--- config.mk ---
export PLATFORM = asap7
export DESIGN_NAME = uart_tx_frame
export DESIGN_NICKNAME = d
export VERILOG_FILES = /design/src/rtl/uart_tx_frame.sv
export SDC_FILE = /design/constraint.sdc
export NUM_CORES = 1
export LEC_CHECK = 0
export BUFFER_PORTS_ARGS = -buffer_cell BUFx2_ASAP7_75t_R
export CORE_UTILIZATION = 45
export CORNER = BC
export CTS_BUF_LIST = BUFx16f_ASAP7_75t_R
export CTS_CLUSTER_DIAMETER = 5
export DETAILED_ROUTE_END_ITERATION = 6
export GPL_TIMING_DRIVEN = 0
export MAX_ROUTING_LAYER = M5
export PLACE_DENSITY = 0.74
export SETUP_SLACK_MARGIN = 2.0
export SYNTH_ARGS = -nofsm -noshare
export SYNTH_HDL_FRONTEND = slang
export SYNTH_SLANG_ARGS = --single-unit
--- constraint.sdc ---
# times in ps, capacitances in fF
create_clock -name CLK -period 210 [get_ports CLK]
set_clock_uncertainty 10 [all_clocks]
set_input_delay 31.5 -clock CLK [delete_from_list [all_inputs] [get_ports CLK]]
set_output_delay 31.5 -clock CLK [all_outputs]
set_load 3 [all_outputs]
--- src/rtl/uart_tx_frame.sv ---
// uart_tx_frame: UART transmitter, 1 start bit, 8 data bits LSB-first,
// optional parity bit, 1 stop bit, one serial bit per CLK cycle.
// Optional feature macro: UART_TX_HOLD_REG_EN adds a one-entry holding
// register so the next byte can be accepted while a frame is on the line.
module uart_tx_frame (
    input  logic       CLK,
    input  logic       RST,
    input  logic [7:0] P_DATA,
    input  logic       Data_Valid,
    input  logic       PAR_EN,
    input  logic       PAR_TYP,
    output logic       ready,
    output logic       TX_OUT,
    output logic       busy
);

    typedef enum logic [2:0] {
        IDLE   = 3'd0,
        START  = 3'd1,
        DATA   = 3'd2,
        PARITY = 3'd3,
        STOP   = 3'd4
    } state_t;

    state_t     state, state_nxt;
    logic [2:0] idx, idx_nxt;
    logic [7:0] data_r;
    logic       par_en_r, par_typ_r;
    logic       tx_nxt;
    logic       accept;
    logic       load_frame;   // accepted byte goes straight into the frame registers
    logic       drain;        // held byte moves into the frame registers

    assign accept = Data_Valid && ready;

`ifdef UART_TX_HOLD_REG_EN
    logic [7:0] hold_data;
    logic       hold_par_en, hold_par_typ, hold_full;

    assign ready      = !hold_full;
    assign drain      = (state == STOP) && hold_full;
    // A byte accepted while idle, or on the edge that ends an undrained stop
    // bit, starts immediately; anything else waits in the hold register.
    assign load_frame = accept && ((state == IDLE) || (state == STOP));

    // Holding register: filled by a mid-frame accept, emptied at stop-bit end.
    always_ff @(posedge CLK or negedge RST) begin
        if (!RST) begin
            hold_data    <= 8'h00;
            hold_par_en  <= 1'b0;
            hold_par_typ <= 1'b0;
            hold_full    <= 1'b0;
        end else if (accept && !load_frame) begin
            hold_data    <= P_DATA;
            hold_par_en  <= PAR_EN;
            hold_par_typ <= PAR_TYP;
            hold_full    <= 1'b1;
        end else if (drain) begin
            hold_full    <= 1'b0;
        end
    end

    // Frame registers: loaded from the inputs or from the hold register.
    always_ff @(posedge CLK or negedge RST) begin
        if (!RST) begin
            data_r    <= 8'h00;
            par_en_r  <= 1'b0;
            par_typ_r <= 1'b0;
        end else if (load_frame) begin
            data_r    <= P_DATA;
            par_en_r  <= PAR_EN;
            par_typ_r <= PAR_TYP;
        end else if (drain) begin
            data_r    <= hold_data;
            par_en_r  <= hold_par_en;
            par_typ_r <= hold_par_typ;
        end
    end
`else
    // ready mirrors the registered busy flag, so an accept only happens in IDLE.
    assign ready      = !busy;
    assign drain      = 1'b0;
    assign load_frame = accept;

    // Frame registers: latched on accept so the frame ignores later input changes.
    always_ff @(posedge CLK or negedge RST) begin
        if (!RST) begin
            data_r    <= 8'h00;
            par_en_r  <= 1'b0;
            par_typ_r <= 1'b0;
        end else if (load_frame) begin
            data_r    <= P_DATA;
            par_en_r  <= PAR_EN;
            par_typ_r <= PAR_TYP;
        end
    end
`endif

    // State register plus registered line and busy outputs.
    always_ff @(posedge CLK or negedge RST) begin
        if (!RST) begin
            state  <= IDLE;
            idx    <= 3'd0;
            TX_OUT <= 1'b1;
            busy   <= 1'b0;
        end else begin
            state  <= state_nxt;
            idx    <= idx_nxt;
            TX_OUT <= tx_nxt;
            busy   <= (state_nxt != IDLE);
        end
    end

    // Next state, bit index and the line level for the state being entered.
    always_comb begin
        state_nxt = state;
        idx_nxt   = idx;
        tx_nxt    = 1'b1;
        case (state)
            IDLE: begin
                if (load_frame) state_nxt = START;
            end
            START: begin
                state_nxt = DATA;
                idx_nxt   = 3'd0;
            end
            DATA: begin
                idx_nxt = idx + 3'd1;
                if (idx == 3'd7) state_nxt = par_en_r ? PARITY : STOP;
            end
            PARITY: begin
                state_nxt = STOP;
            end
            STOP: begin
                state_nxt = (load_frame || drain) ? START : IDLE;
            end
            default: begin
                state_nxt = IDLE;
            end
        endcase
        // The line is driven from a flop, so compute the level of the next state.
        case (state_nxt)
            START:   tx_nxt = 1'b0;
            DATA:    tx_nxt = data_r[idx_nxt];
            PARITY:  tx_nxt = (^data_r) ^ par_typ_r;
            default: tx_nxt = 1'b1;
        endcase
    end

endmodule
--- asap7_excerpts/config.mk ---
# Some lines of asap7/config.mk
# A value set with ?= is a default, which the design's own settings replace.
export DONT_USE_CELLS          = *x1p*_ASAP7* *xp*_ASAP7*
export DONT_USE_CELLS          += SDF* ICG*
export IO_PLACER_H             ?= M4
export IO_PLACER_V             ?= M5
export PLACE_DENSITY ?= 0.60
export MIN_ROUTING_LAYER       ?= M2
export MIN_CLK_ROUTING_LAYER   ?= M4
export MAX_ROUTING_LAYER       ?= M7
--- asap7_excerpts/tech.lef ---
# Some lines of asap7/lef/asap7_tech_1x_201209.lef
LAYER M1
  TYPE ROUTING ;
  DIRECTION VERTICAL ;
  PITCH 0.036 ;
  WIDTH 0.018 ;
END M1
LAYER M2
  TYPE ROUTING ;
  DIRECTION HORIZONTAL ;
  WIDTH 0.018 ;
  PITCH 0.045 0.036 ;
END M2
LAYER M3
  TYPE ROUTING ;
  DIRECTION VERTICAL ;
  PITCH 0.036 ;
  WIDTH 0.018 ;
END M3
LAYER M4
  TYPE ROUTING ;
  DIRECTION HORIZONTAL ;
  PITCH 0.048 ;
  WIDTH 0.024 ;
END M4
LAYER M5
  TYPE ROUTING ;
  DIRECTION VERTICAL ;
  PITCH 0.048 ;
  WIDTH 0.024 ;
END M5
LAYER M6
  TYPE ROUTING ;
  DIRECTION HORIZONTAL ;
  PITCH 0.064 ;
  WIDTH 0.032 ;
END M6
LAYER M7
  TYPE ROUTING ;
  DIRECTION VERTICAL ;
  PITCH 0.064 ;
  WIDTH 0.032 ;
  TYPE ROUTING ;
  DIRECTION VERTICAL ;
END M7
# Some lines of asap7/lef/asap7sc7p5t_28_R_1x_220121a.lef
SITE asap7sc7p5t
  CLASS CORE ;
  SIZE 0.054 BY 0.270 ;
END asap7sc7p5t
--- asap7_excerpts/setRC.tcl ---
# Some lines of asap7/setRC.tcl
# Resistance in kohm and capacitance in fF, per um of wire. Final timing uses extracted values instead.
set_layer_rc -layer M2 -resistance 4.62311E-02 -capacitance 1.84542E-01
set_layer_rc -layer M3 -resistance 3.63251E-02 -capacitance 1.53955E-01
set_layer_rc -layer M4 -resistance 2.03083E-02 -capacitance 1.89434E-01
set_layer_rc -layer M5 -resistance 1.93005E-02 -capacitance 1.71593E-01
set_layer_rc -layer M6 -resistance 1.18619E-02 -capacitance 1.76146E-01
set_layer_rc -layer M7 -resistance 1.25311E-02 -capacitance 1.47030E-01
set_wire_rc -signal -resistance 3.23151E-02 -capacitance 1.73323E-01
set_wire_rc -clock -resistance 5.13971E-02 -capacitance 1.44549E-01
--- asap7_excerpts/cells.lib ---
/* Excerpt of the cell library that the flow read, with its values unchanged. It holds, for a
   selection of cell families, the type with the most instances after synthesis (run 1). It also
   covers part of the worst setup path after synthesis (run 1). Delay tables are given for some arcs
   of that path, cut to the rows and columns near its slews and loads. Of an arc's conditions, only
   those that set its delay on the path are kept. All files have the units and conditions of the
   first. Other cells, attributes and tables are omitted. */
/* asap7/lib/NLDM/asap7sc7p5t_AO_RVT_FF_nldm_211120.lib.gz */
library (asap7sc7p5t_AO_RVT_FF_nldm_211120) {
  delay_model : table_lookup;
  capacitive_load_unit (1,ff);
  leakage_power_unit : "1pW";
  time_unit : "1ps";
  voltage_unit : "1V";
  nom_temperature : 0;
  nom_voltage : 0.77;
  operating_conditions (PVT_0P77V_0C) {
    process : 1;
    temperature : 0;
    voltage : 0.77;
  }
  lu_table_template (delay_template_7x7_x1) {
    variable_1 : input_net_transition;
    variable_2 : total_output_net_capacitance;
  }
  cell (AO21x1_ASAP7_75t_R) {
    area : 0.08748;
    leakage_power () {
      value : 82.0151;
    }
    pin (Y) {
      direction : output;
      function : "(A1 * A2) + (B)";
    }
    pin (A1) {
      direction : input;
      capacitance : 0.620008;
      rise_capacitance : 0.620008;
      fall_capacitance : 0.611597;
    }
    pin (A2) {
      direction : input;
      capacitance : 0.634173;
      rise_capacitance : 0.634173;
      fall_capacitance : 0.634001;
    }
    pin (B) {
      direction : input;
      capacitance : 0.634463;
      rise_capacitance : 0.626818;
      fall_capacitance : 0.634463;
    }
  }
  cell (AO32x1_ASAP7_75t_R) {
    area : 0.11664;
    pin (Y) {
      direction : output;
      function : "(A1 * A2 * A3) + (B1 * B2)";
      timing () {
        related_pin : "A3";
        timing_sense : positive_unate;
        timing_type : combinational;
        when : "(A1 * A2 * !B1 * !B2)";
        cell_rise (delay_template_7x7_x1) {
          index_1 ("5, 10, 20");
          index_2 ("0.72, 1.44");
          values ( \
            "17.1115, 19.6371", \
            "17.8374, 20.3667", \
            "19.0738, 21.6001" \
          );
        }
      }
    }
    pin (A1) {
      direction : input;
      capacitance : 0.555933;
      rise_capacitance : 0.551033;
      fall_capacitance : 0.555933;
    }
    pin (A2) {
      direction : input;
      capacitance : 0.469737;
      rise_capacitance : 0.469737;
      fall_capacitance : 0.466388;
    }
    pin (A3) {
      direction : input;
      capacitance : 0.517448;
      rise_capacitance : 0.517448;
      fall_capacitance : 0.513832;
    }
    pin (B1) {
      direction : input;
      capacitance : 0.485909;
      rise_capacitance : 0.485159;
      fall_capacitance : 0.485909;
    }
    pin (B2) {
      direction : input;
      capacitance : 0.443089;
      rise_capacitance : 0.443089;
      fall_capacitance : 0.437955;
    }
  }
}
/* asap7/lib/NLDM/asap7sc7p5t_SIMPLE_RVT_FF_nldm_211120.lib.gz */
library (asap7sc7p5t_SIMPLE_RVT_FF_nldm_250407) {
  lu_table_template (delay_template_7x7) {
    variable_1 : input_net_transition;
    variable_2 : total_output_net_capacitance;
  }
  cell (NOR2x1_ASAP7_75t_R) {
    area : 0.08748;
    cell_leakage_power : 45.8729;
    leakage_power () {
      value : 45.8729;
    }
    pin (Y) {
      direction : output;
      function : "(!A * !B)";
    }
    pin (A) {
      direction : input;
      capacitance : 1.08944;
      rise_capacitance : 1.05275;
      fall_capacitance : 1.08944;
    }
    pin (B) {
      direction : input;
      capacitance : 1.10419;
      rise_capacitance : 1.10419;
      fall_capacitance : 1.10223;
    }
  }
  cell (XNOR2x1_ASAP7_75t_R) {
    area : 0.17496;
    pin (Y) {
      direction : output;
      function : "(A * B) + (!A * !B)";
      timing () {
        related_pin : "B";
        timing_sense : positive_unate;
        timing_type : combinational;
        when : "A";
        cell_fall (delay_template_7x7) {
          index_1 ("5, 10, 20, 40");
          index_2 ("0.72, 1.44, 2.88, 5.76");
          values ( \
            "12.7984, 14.541, 17.7088, 23.6464", \
            "14.4769, 16.2106, 19.374, 25.3237", \
            "17.4439, 19.1772, 22.3421, 28.3124", \
            "21.6984, 23.4853, 26.6843, 32.6886" \
          );
        }
      }
    }
    pin (A) {
      direction : input;
      capacitance : 1.68122;
      rise_capacitance : 1.63658;
      fall_capacitance : 1.68122;
    }
    pin (B) {
      direction : input;
      capacitance : 1.69924;
      rise_capacitance : 1.68495;
      fall_capacitance : 1.69924;
    }
  }
  cell (XNOR2x2_ASAP7_75t_R) {
    area : 0.16038;
    pin (Y) {
      direction : output;
      function : "(A * B) + (!A * !B)";
      timing () {
        related_pin : "A";
        timing_sense : non_unate;
        timing_type : combinational;
        cell_rise (delay_template_7x7) {
          index_1 ("10, 20, 40");
          index_2 ("1.44, 2.88");
          values ( \
            "21.8907, 24.1635", \
            "23.9129, 26.1828", \
            "26.8231, 29.0927" \
          );
        }
      }
      timing () {
        related_pin : "A";
        timing_sense : negative_unate;
        timing_type : combinational;
        when : "!B";
        cell_fall (delay_template_7x7) {
          index_1 ("20, 40, 80");
          index_2 ("1.44, 2.88");
          values ( \
            "28.2334, 30.7988", \
            "31.4746, 34.0404", \
            "35.9253, 38.4857" \
          );
        }
      }
    }
    pin (A) {
      direction : input;
      capacitance : 1.08224;
      rise_capacitance : 1.07583;
      fall_capacitance : 1.08224;
    }
    pin (B) {
      direction : input;
      capacitance : 1.01434;
      rise_capacitance : 1.01434;
      fall_capacitance : 0.918217;
    }
  }
}
/* asap7/lib/NLDM/asap7sc7p5t_SEQ_RVT_FF_nldm_220123.lib */
library (asap7sc7p5t_SEQ_RVT_FF_nldm_220123) {
  lu_table_template (delay_template_7x7) {
    variable_1 : input_net_transition;
    variable_2 : total_output_net_capacitance;
  }
  cell (DFFASRHQNx1_ASAP7_75t_R) {
    area : 0.37908;
    leakage_power () {
      value : 190.671;
    }
    pin (QN) {
      direction : output;
      function : "IQN";
      timing () {
        related_pin : "CLK";
        timing_sense : non_unate;
        timing_type : rising_edge;
        cell_rise (delay_template_7x7) {
          index_1 ("5, 10");
          index_2 ("2.88, 5.76");
          values ( \
            "46.3054, 55.9834", \
            "47.8334, 57.5094" \
          );
        }
      }
    }
    pin (CLK) {
      direction : input;
      capacitance : 0.503152;
      rise_capacitance : 0.503152;
      fall_capacitance : 0.502958;
    }
    pin (D) {
      direction : input;
      capacitance : 0.623429;
      rise_capacitance : 0.623429;
      fall_capacitance : 0.620511;
    }
    pin (RESETN) {
      direction : input;
      capacitance : 0.802909;
      rise_capacitance : 0.802909;
      fall_capacitance : 0.800303;
    }
    pin (SETN) {
      direction : input;
      capacitance : 1.16446;
      rise_capacitance : 1.16211;
      fall_capacitance : 1.16446;
    }
    ff (IQN,IQNN) {
      clear : "!SETN";
      clocked_on : "CLK";
      next_state : "!D";
      preset : "!RESETN";
    }
  }
}
The excerpt's cells in the synthesized netlist (run 1).
Instances and area: DFFASRHQNx1 (count 18, area 6.823 µm²); AO21x1 (count 17, area 1.487 µm²); NOR2x1 (count 11, area 0.962 µm²); XNOR2x2 (count 5, area 0.802 µm²); XNOR2x1 (count 2, area 0.350 µm²); AO32x1 (count 2, area 0.233 µm²); other types (24) (count 61, area 5.847 µm²); all cells (count 116, area 16.505 µm²).

Worst setup path after synthesis (run 1), arc by arc. No wires, ideal clock.

Kind: flip-flop to flip-flop. Clock arrival at the launching flip-flop: 0.0 ps.

Arc by arc: DFFASRHQNx1 (timing arc CLK to QN, edges rise to rise, input transition 0.0 ps, output load 3.35 fF, cell delay 46.4 ps, arrival at the output 46.4 ps); XNOR2x2 (timing arc A to Y, edges rise to fall, input transition 30.1 ps, output load 1.70 fF, cell delay 30.3 ps, arrival at the output 76.7 ps); XNOR2x1 (timing arc B to Y, edges fall to fall, input transition 9.5 ps, output load 1.70 fF, cell delay 16.6 ps, arrival at the output 93.3 ps); XNOR2x1 (timing arc B to Y, edges fall to fall, input transition 13.1 ps, output load 1.08 fF, cell delay 16.3 ps, arrival at the output 109.6 ps); XNOR2x2 (timing arc A to Y, edges fall to rise, input transition 11.2 ps, output load 0.52 fF, cell delay 20.7 ps, arrival at the output 130.3 ps); AO32x1 (timing arc A3 to Y, edges rise to rise, input transition 6.3 ps, output load 1.00 fF, cell delay 18.3 ps, arrival at the output 148.5 ps); AO31x2 (timing arc B to Y, edges rise to rise, input transition 11.5 ps, output load 0.62 fF, cell delay 17.6 ps, arrival at the output 166.1 ps).

Arrival: 166.1 ps. Data required time: 185.3 ps. Setup slack: 19.1 ps.

==> impl_metrics.ini, run 1 <==
[detailed_routing]
drtIter0Drc = 43
dr.pass1.iters = 2
wirelength_um = 270
wl_per_cell_um = 1.38
drtAntennaViolNets = 0
vias_per_cell = 5.79
m3_length_um = 138
route.detailed.drc = 0
dr_wl_m4_um = 24
vias = 1134
m2Wirelength_um = 94

[die]
die_x_um = 8.06
initial_utilization_pct = 46.4
rows = 22
die_h_um = 8.06
core_area_um2 = 35.6
die-area_um2 = 64.9
ios = 16

[place]
finalWeightedCongestion = 0.518
dpl.hpwl_um = 209
numPortBuffers = 15
dp_slack_ps = 12.0
place_area_um2 = 19.6

[clock_tree]
cts_resized = 0
cts_tree = done
clockBufferDepth = 2
numCtsBuffers = 3
postCtsSetupBuffers = 0
postCtsHoldBufs = 0
cts_max_level = 1
clk_latency_ps = 29
root_buffer = BUFx16f
cts_sinks = 18
clkTransAtPathRegs_ps = 8

[timing]
rsz0062_at_grt = no
maxSlewViolCount = 0
setup_viol = 0
setup_ws_ps = 10.6
holdWs_ps = -0.565
fin_tns_setup_ps = 0
period_minus_slack_ps = 199
finalCritPeriodShare_pct = 95.0
max_freq_mhz = 5010
worst_pin_slew_ps = 61.3
max_slew_margin_pct = 80.8
finalHoldViolCount = 1

[synthesis]
ys_seq_elements = 18
ys_top_cells_by_area = DFFASRHQNx1 41%, AO21x1 9.0%, NOR2x1 5.8%
synth_area_um2 = 16.5
yosysWarnings = 1
yosysUniqueCellTypes = 30
yosysTopAreaCell = DFFASRHQNx1
postSynthCellCount = 116
syn_avg_cell_area_um2 = 0.142
seq_area_frac_synth_pct = 41.3
synth_top_area_share_pct = 41.3

[power_and_ir_drop]
power_leakage_nw = 10.8
powerDensity_nw_per_um2 = 52600
ir_worst_vdd_mv = 12.7

[final_layout]
final_nets = 166
drive_gt1_share_pct = 32.2
layout_common_cells = 18 x DFFASRHQNx1, 18 x TIEHIx1, 17 x AO21x1
multi_input_area_um2 = 8.70
fill_cells = 170
stdcell_area_um2 = 20.6
antenna_cells = 0
regArea_um2 = 6.82
area_growth_pct = 25.1

[grt]
overflow = 0
grt_use_total_pct = 7.12
grt_max_degree = 19
grt_pass1_vias = 1079
grt_pass1_wl_um = 457

[min_path]
hold_class = in -> async

[setup_path]
end_kind = flip-flop
cp_data_required_time_ps = 214
critPathKind = reg -> reg
critPathMaxFanout = 10
arrival_ps = 203
startpoint_type = flip-flop

[outcome]
violations = hold timing
status = finished, violations left

[flow_run]
maxCapViolations = 0
## final timing paths
check / startpoint / endpoint / slack [ps] / depth (start not counted)
worst max-delay path: state[1]$_DFF_PN0_ / TX_OUT$_DFF_PN1_ / 11 / 7
worst min-delay path: RST / busy$_DFF_PN0_ / -0.6 / 1
worst max register to register: state[1]$_DFF_PN0_ / TX_OUT$_DFF_PN1_ / 11 / 7
worst min register to register: par_typ_r$_DFFE_PN0P_ / par_typ_r$_DFFE_PN0P_ / 42 / 2
max in group asynchronous: RST / TX_OUT$_DFF_PN1_ / 156 / 1
min in group CLK: P_DATA[5] / data_r[5]$_DFFE_PN0P_ / 6 / 2
## where the power goes
part	leakage (nW)	switching, mW	internal, mW
Combinational	7.77	0.275	0.349
Sequential	2.06	0.0641	0.212
Clock	1.01	0.0537	0.132
Total	10.8	0.393	0.693
## synthesized netlist by cell type
library cell and n:
BUFx2 1, INVx1 9, AOI22x1 1, OA22x2 1, OR2x2 1, AND3x2 1, XNOR2x2 5, AOI21x1 3
AND4x1 1, OAI21x1 2, BUFx3 2, OR3x2 2, OR3x1 1, DFFASRHQNx1 18, OA21x2 6, TIEHIx1 1
XOR2x2 1, NAND2x2 1, NAND2x1 6, NOR2x1 11, OR5x1 1, AO31x2 1, AND2x2 6, AO32x1 2
AO221x1 1, BUFx6f 2, NOR3x1 1, XNOR2x1 2, AND3x1 9, AO21x1 17
## layout make-up
type,count,area share (%)
inverter,9,1.91
tie,18,3.81
clock buffer,3,4.66
tap,44,6.21
buffer,5,2.61
clock inverter,1,0.282
sequential,18,33.1
multi-input combinational,83,42.2
timing repair buffer,15,5.30
## flip-flops by register name, summed over array words and instances (netlist names)
| register | count |
|---|---|
| busy | 1 |
| data_r | 8 |
| state | 3 |
| par_typ_r | 1 |
| par_en_r | 1 |
| idx | 3 |
| TX_OUT | 1 |
## critical path, stage by stage, from the launching register on
cell and delay [ps]:
DFFASRHQNx1 45, BUFx3 25, NAND2x1 13, AO21x1 27
NAND2x2 14, AO21x1 19, AOI22x1 12, AO31x2 17
## cells by family after synthesis
kind of cell,count (synthesis),share of synthesized area [%]
XOR/XNOR,8,7.95
flip-flops,18,41.3
AO/OA/AOI/OAI,34,21.7
buffers and inverters,14,5.65
other,1,0.265
AND/OR/NAND/NOR,41,23.1
## layer usage
layer / track usage, % / up-vias / share of wire (%)
M2: 10.9 / 606 / 35
M6: - / 0 / 0
M5: 2.25 / 0 / 4.4
M1: - / 445 / -
M3: 11.7 / 70 / 51
M7: - / - / 0
M4: 1.70 / 13 / 8.9
## per-stage QoR
| stage | power, mW | utilization [%] | hold slack (ps) | cells |
|---|---|---|---|---|
| 3_3_place_gp | 0.897 | 55.1 | 30.0 | 192 |
| 5_1_grt | 1.12 | 58.0 | 1.72 | 196 |
| 3_5_place_dp | 0.904 | 55.1 | 30.2 | 192 |
| 2_1_floorplan | 0.841 | - | -4.29 | 133 |
| 4_1_cts | 1.09 | 58.0 | 0.918 | 196 |
| 6_report | 1.09 | 58.0 | -0.565 | 196 |
Note: power is estimated with default switching activity, not from simulation.
==> run 2: changes to the inputs <==
--- a/config.mk
+++ b/config.mk
@@ -13,7 +13,7 @@
 export DETAILED_ROUTE_END_ITERATION = 6
 export GPL_TIMING_DRIVEN = 0
 export MAX_ROUTING_LAYER = M5
-export PLACE_DENSITY = 0.74
+export PLACE_DENSITY = 0.66
 export SETUP_SLACK_MARGIN = 2.0
 export SYNTH_ARGS = -nofsm -noshare
 export SYNTH_HDL_FRONTEND = slang
==> run 2 against run 1 <==
  * The run now ends clean
  * Total power shrank 0.15%
  * Final area is the same
  * Register-to-register slack is essentially flat
  * Fmax grew 0.22%
  * Critical endpoint unchanged
  * Largest cell class unchanged
==> impl_metrics.ini, run 2 (same netlist as run 1, synthesis figures left out) <==
[final_layout]
fill_cells = 184
regMostFlops = data_r
area_growth_pct = 25.1
drive_gt1_share_pct = 32.2
reg.largest.list = data_r: 8 flops, idx: 3 flops, state: 3 flops
layout_common_cells = 18 x DFFASRHQNx1, 18 x TIEHIx1, 17 x AO21x1
antenna_cells = 0
largest_reg_flops = 8
stdcell_area_um2 = 20.6
final_nets = 166

[clock_tree]
cts_max_level = 1
clk_latency_ps = 28
clockBufferDepth = 2
cts_sinks = 18
root_buffer = BUFx16f
cts_tree = done
numCtsBuffers = 3
postCtsHoldBufs = 0
postCtsSetupBuffers = 0
clkTransAtPathRegs_ps = 8
cts_resized = 0

[setup_path]
arrival_ps = 203
critPathMaxFanout = 10
cp_data_required_time_ps = 214
startpoint_type = flip-flop
end_kind = flip-flop
critPathKind = reg -> reg

[min_path]
hold_class = in -> async

[power_and_ir_drop]
switchingPower_uw = 392
p_clk_share_pct = 17.1
p_sw_share_pct = 36.1
cellInternalPower_uw = 693
ir_worst_vdd_mv = 14.2
p_comb_share_pct = 57.5
powerDensity_nw_per_um2 = 52500
power_frac_seq_pct = 25.4
power_leakage_nw = 10.8

[detailed_routing]
drtAntennaViolNets = 0
drtIter0Drc = 26
wirelength_um = 266
dr.pass1.iters = 2
route.detailed.drc = 0
wl_per_cell_um = 1.36
vias_per_cell = 5.59
vias = 1095

[grt]
overflow = 0
grt_pass1_vias = 1070
grt_use_total_pct = 7.08
grt_pass1_wl_um = 454
grt_max_degree = 19

[place]
dpl.hpwl_um = 208
finalWeightedCongestion = 0.516
numPortBuffers = 15
place_area_um2 = 19.6
dp_slack_ps = 13.0

[flow_run]
maxCapViolations = 0

[timing]
fin_tns_setup_ps = 0
rsz0062_at_grt = no
finalHoldViolCount = 0
finalCritPeriodShare_pct = 94.8
max_freq_mhz = 5030
setup_viol = 0
worst_pin_slew_ps = 58.1
period_minus_slack_ps = 199
max_slew_margin_pct = 81.8
maxSlewViolCount = 0
setup_ws_ps = 11.0

[die]
initial_utilization_pct = 46.4
die-area_um2 = 64.9
ios = 16
rows = 22
die_x_um = 8.06
die_h_um = 8.06
core_area_um2 = 35.6

[outcome]
status = complete, no violations
-- run 2: cell counts in the layout (fill, tap and decap cells not counted) --
No cell type changed its count.
-- run 2: stage by stage --
stage	power, mW	hold WS (ps)	util (%)	cells
after floorplan	0.841	-4.29	-	133
after global placement	0.898	30.1	55.1	192
after detailed placement	0.903	29.8	55.1	192
after CTS	1.09	0.309	58.0	196
after global routing	1.12	2.03	58.0	196
final	1.08	0.109	58.0	196
-- run 2: critical path, stage by stage, from the launching register on --
cell and delay, ps:
DFFASRHQNx1 45, BUFx3 25, NAND2x1 13, AO21x1 27, NAND2x2 14, AO21x1 19, AOI22x1 12, AO31x2 17
-- run 2: per-layer routing --
metal  track usage [%]  wire [um]
M2                11.3        108
M3                11.2        135
M4                2.14         12
M5                1.85         10
M6                   -          0
M7                   -          0
-- run 2: layout make-up --
type,count,area [um^2],share of cell area (%)
Clock inverter,1,0.0583,0.282
Tie cell,18,0.787,3.81
Multi-Input combinational cell,83,8.70,42.2
Clock buffer,3,0.962,4.66
Tap cell,44,1.28,6.21
Timing Repair Buffer,15,1.09,5.30
Inverter,9,0.394,1.91
Buffer,5,0.539,2.61
Sequential cell,18,6.82,33.1
-- run 2: final timing paths --
path	cells after the start	endpoint	start	slack (ps)
hold reg to reg	2	par_typ_r$_DFFE_PN0P_	par_typ_r$_DFFE_PN0P_	41
hold / removal	1	idx[1]$_DFF_PN0_	RST	0.1
max in group asynchronous	1	TX_OUT$_DFF_PN1_	RST	161
min in group CLK	2	data_r[4]$_DFFE_PN0P_	P_DATA[4]	7
setup reg to reg	7	TX_OUT$_DFF_PN1_	state[1]$_DFF_PN0_	11
setup / recovery	7	TX_OUT$_DFF_PN1_	state[1]$_DFF_PN0_	11
-- run 2: power groups by stage --
stage	clock (mW)	sequential, mW	combinational (mW)
final	0.185	0.276	0.623
after CTS	0.187	0.277	0.625
after global routing	0.190	0.280	0.649
after detailed placement	0	0.279	0.624
after floorplan	0	0.274	0.567
after global placement	0	0.277	0.621
==> run 3: changes to the inputs <==
--- a/config.mk
+++ b/config.mk
@@ -5,15 +5,16 @@
 export SDC_FILE = /design/constraint.sdc
 export NUM_CORES = 1
 export LEC_CHECK = 0
+export ABC_AREA = 1
 export BUFFER_PORTS_ARGS = -buffer_cell BUFx2_ASAP7_75t_R
-export CORE_UTILIZATION = 45
+export CORE_UTILIZATION = 57
 export CORNER = BC
 export CTS_BUF_LIST = BUFx16f_ASAP7_75t_R
 export CTS_CLUSTER_DIAMETER = 5
 export DETAILED_ROUTE_END_ITERATION = 6
 export GPL_TIMING_DRIVEN = 0
 export MAX_ROUTING_LAYER = M5
-export PLACE_DENSITY = 0.66
+export PLACE_DENSITY = 0.8
 export SETUP_SLACK_MARGIN = 2.0
 export SYNTH_ARGS = -nofsm -noshare
 export SYNTH_HDL_FRONTEND = slang
==> run 3 against run 2 <==
  * Hold slack better by 0.13 ps
  * Combinational power rose by 14%
  * Synthesized area shrank 1.5%
  * Final area is 3.0% higher
  * Non-clock buffer count rose by 9
  * Via count shrank 8.2%
  * Sequential power is 3% higher
  * Final cell count stayed put
  * Largest cell class unchanged
==> impl_metrics.ini, run 3 <==
[power_and_ir_drop]
cellInternalPower_uw = 713
powerDensity_nw_per_um2 = 55500
p_sw_share_pct = 39.5
p_comb_share_pct = 60.2
power_frac_seq_pct = 24.2
switchingPower_uw = 466
ir_worst_vdd_mv = 27.4
power_leakage_nw = 11.2
p_clk_share_pct = 15.6

[detailed_routing]
dr.pass1.iters = 2
m2Wirelength_um = 90
drtAntennaViolNets = 0
vias_per_cell = 5.13
wl_per_cell_um = 1.22
wirelength_um = 239
route.detailed.drc = 0
m3_length_um = 128
vias = 1005
drtIter0Drc = 18
dr_wl_m4_um = 8

[clock_tree]
clk_latency_ps = 28
clkTransAtPathRegs_ps = 8
cts_tree = done
cts_sinks = 18
clockBufferDepth = 2
cts_max_level = 1
root_buffer = BUFx16f
numCtsBuffers = 3
postCtsHoldBufs = 0

[synthesis]
synth_top_area_share_pct = 42.0
synth_xor_area_share_pct = 8.88
ys_top_cells_by_area = DFFASRHQNx1 42%, XOR2x2 7.9%, NOR2x1 7.5%
yosys-top-cells-count = 18 x DFFASRHQNx1, 14 x NOR2x1, 13 x INVx1, 11 x AO21x1
postSynthCellCount = 111
synth_most_common_cell = DFFASRHQNx1
synth_comb_area_leader = simple AND/OR/NAND/NOR gates
synth_compound_area_share_pct = 18.0
yosysUniqueCellTypes = 25
yosysWarnings = 1
synth_area_um2 = 16.3
synthArstFlopShare_pct = 100
yosysTopAreaCell = DFFASRHQNx1
post_synth_and_or_nand_nor_area_fraction_pct = 24.4
synthAdderAreaFrac_pct = 0
seq_area_frac_synth_pct = 42.0
ys_seq_elements = 18
ys.flop_type = DFFASRHQNx1
syn_avg_cell_area_um2 = 0.146

[grt]
grt_pass1_wl_um = 422
grt_max_degree = 19
overflow = 0
grt_use_total_pct = 8.17
grt_pass1_vias = 1046

[final_layout]
instances_no_fill = 196
fill_cells = 140
postLayoutCoreUtil_pct = 78.3
layout_common_cells = 18 x DFFASRHQNx1, 18 x TIEHIx1, 17 x BUFx2
stdcell_area_um2 = 21.3
drive_gt1_share_pct = 36.1
largest_reg_flops = 8
antenna_cells = 0
area_growth_pct = 30.8
regMostFlops = data_r
final_nets = 172
reg.largest.list = data_r: 8 flops, idx: 3 flops, state: 3 flops

[setup_path]
startpoint_type = flip-flop
critPathMaxFanout = 5
cp_data_required_time_ps = 213
end_kind = flip-flop
critPathKind = reg -> reg
arrival_ps = 206

[place]
dpl.hpwl_um = 189
dpl.cell_count = 181
numPortBuffers = 15
place_area_um2 = 19.2
finalWeightedCongestion = 0.516

[die]
initial_utilization_pct = 59.9
core_area_um2 = 27.1
die-area_um2 = 53.9
die_x_um = 7.34
die_h_um = 7.34
rows = 19
ios = 16

[timing]
max_slew_margin_pct = 82.2
period_minus_slack_ps = 203
fin_tns_setup_ps = 0
worst_pin_slew_ps = 56.8
setup_viol = 0
rsz0062_at_grt = yes
holdWs_ps = 0.237
finalHoldViolCount = 0
finalCritPeriodShare_pct = 96.7
maxSlewViolCount = 0
max_freq_mhz = 4930

[flow_run]
maxCapViolations = 0

[min_path]
hold_class = in -> async

[outcome]
status = complete, no violations
==> run 3: cells by family (layout without fill, tap and decap cells) <==
| logic type | Yosys count | after routing |
|---|---|---|
| simple gates | 36 | 36 |
| compound gates | 28 | 28 |
| buf+inv | 19 | 49 |
| flops | 18 | 18 |
| xor+xnor | 9 | 9 |
| other cells | 1 | 18 |
==> run 3: area by class of cell <==
cell class | count | area (um^2) | share of cell area, %
buffer | 3 | 0.233 | 1.10
clock buffer | 3 | 0.962 | 4.53
clock inverter | 1 | 0.0583 | 0.274
inverter | 16 | 0.831 | 3.91
multi-input combinational | 73 | 8.34 | 39.2
sequential | 18 | 6.82 | 32.1
tap | 38 | 1.11 | 5.21
tie | 18 | 0.787 | 3.70
timing repair buffer | 26 | 2.11 | 9.95
==> run 3: timing repair <==
action | 4_1_cts | 5_1_grt
endpoints found under the hold margin | 0 | 0
endpoints found under the setup margin | 1 | 1
setup buffers | 3 | 8
pin swaps | 1 | 3
resized for setup | 0 | 1
==> run 3: critical path, stage by stage, from the launching register on <==
cell and delay (ps):
DFFASRHQNx1 54, INVx4 10, NAND2x2 14, NOR2x2 16, NAND2x2 11, OAI21x1 20, INVx2 11, OAI21x1 9
NAND2x1 11, OAI21x1 8, OAI21x1 10
==> run 3: worst paths after layout <==
| kind | end | cells after the start | slack (ps) | from |
|---|---|---|---|---|
| worst max-delay path | TX_OUT$_DFF_PN1_ | 10 | 7 | state[1]$_DFF_PN0_ |
| worst min-delay path | data_r[2]$_DFFE_PN0P_ | 1 | 0.2 | RST |
| worst max register to register | TX_OUT$_DFF_PN1_ | 10 | 7 | state[1]$_DFF_PN0_ |
| worst min register to register | par_typ_r$_DFFE_PN0P_ | 2 | 47 | par_typ_r$_DFFE_PN0P_ |
| max in group asynchronous | TX_OUT$_DFF_PN1_ | 1 | 160 | RST |
| min in group CLK | data_r[5]$_DFFE_PN0P_ | 2 | 6 | P_DATA[5] |
==> run 3: metrics by stage <==
stage	worst slack (ps)	total power [mW]
floorplan	8.47	0.875
global placement	0.367	0.927
detailed placement	-2.26	0.937
CTS	2.40	1.13
global route	0.991	1.22
finish	7.00	1.18
==> run 3: per-layer routing <==
| layer | share of wire [%] | track usage, % | up-vias |
|---|---|---|---|
| M3 | 54 | 13.6 | 31 |
| M2 | 38 | 13.0 | 535 |
| M4 | 3.3 | 1.21 | 13 |
| M6 | 0 | - | 0 |
| M1 | - | - | 426 |
| M7 | 0 | - | - |
| M5 | 4.6 | 2.63 | 0 |
==> run 3: power by group through the flow <==
stage | sequential (mW) | combinational, mW | clock [mW]
6_report | 0.285 | 0.710 | 0.184
5_1_grt | 0.289 | 0.743 | 0.189
4_1_cts | 0.292 | 0.656 | 0.185
3_5_place_dp | 0.297 | 0.640 | 0
3_3_place_gp | 0.295 | 0.632 | 0
2_1_floorplan | 0.292 | 0.583 | 0
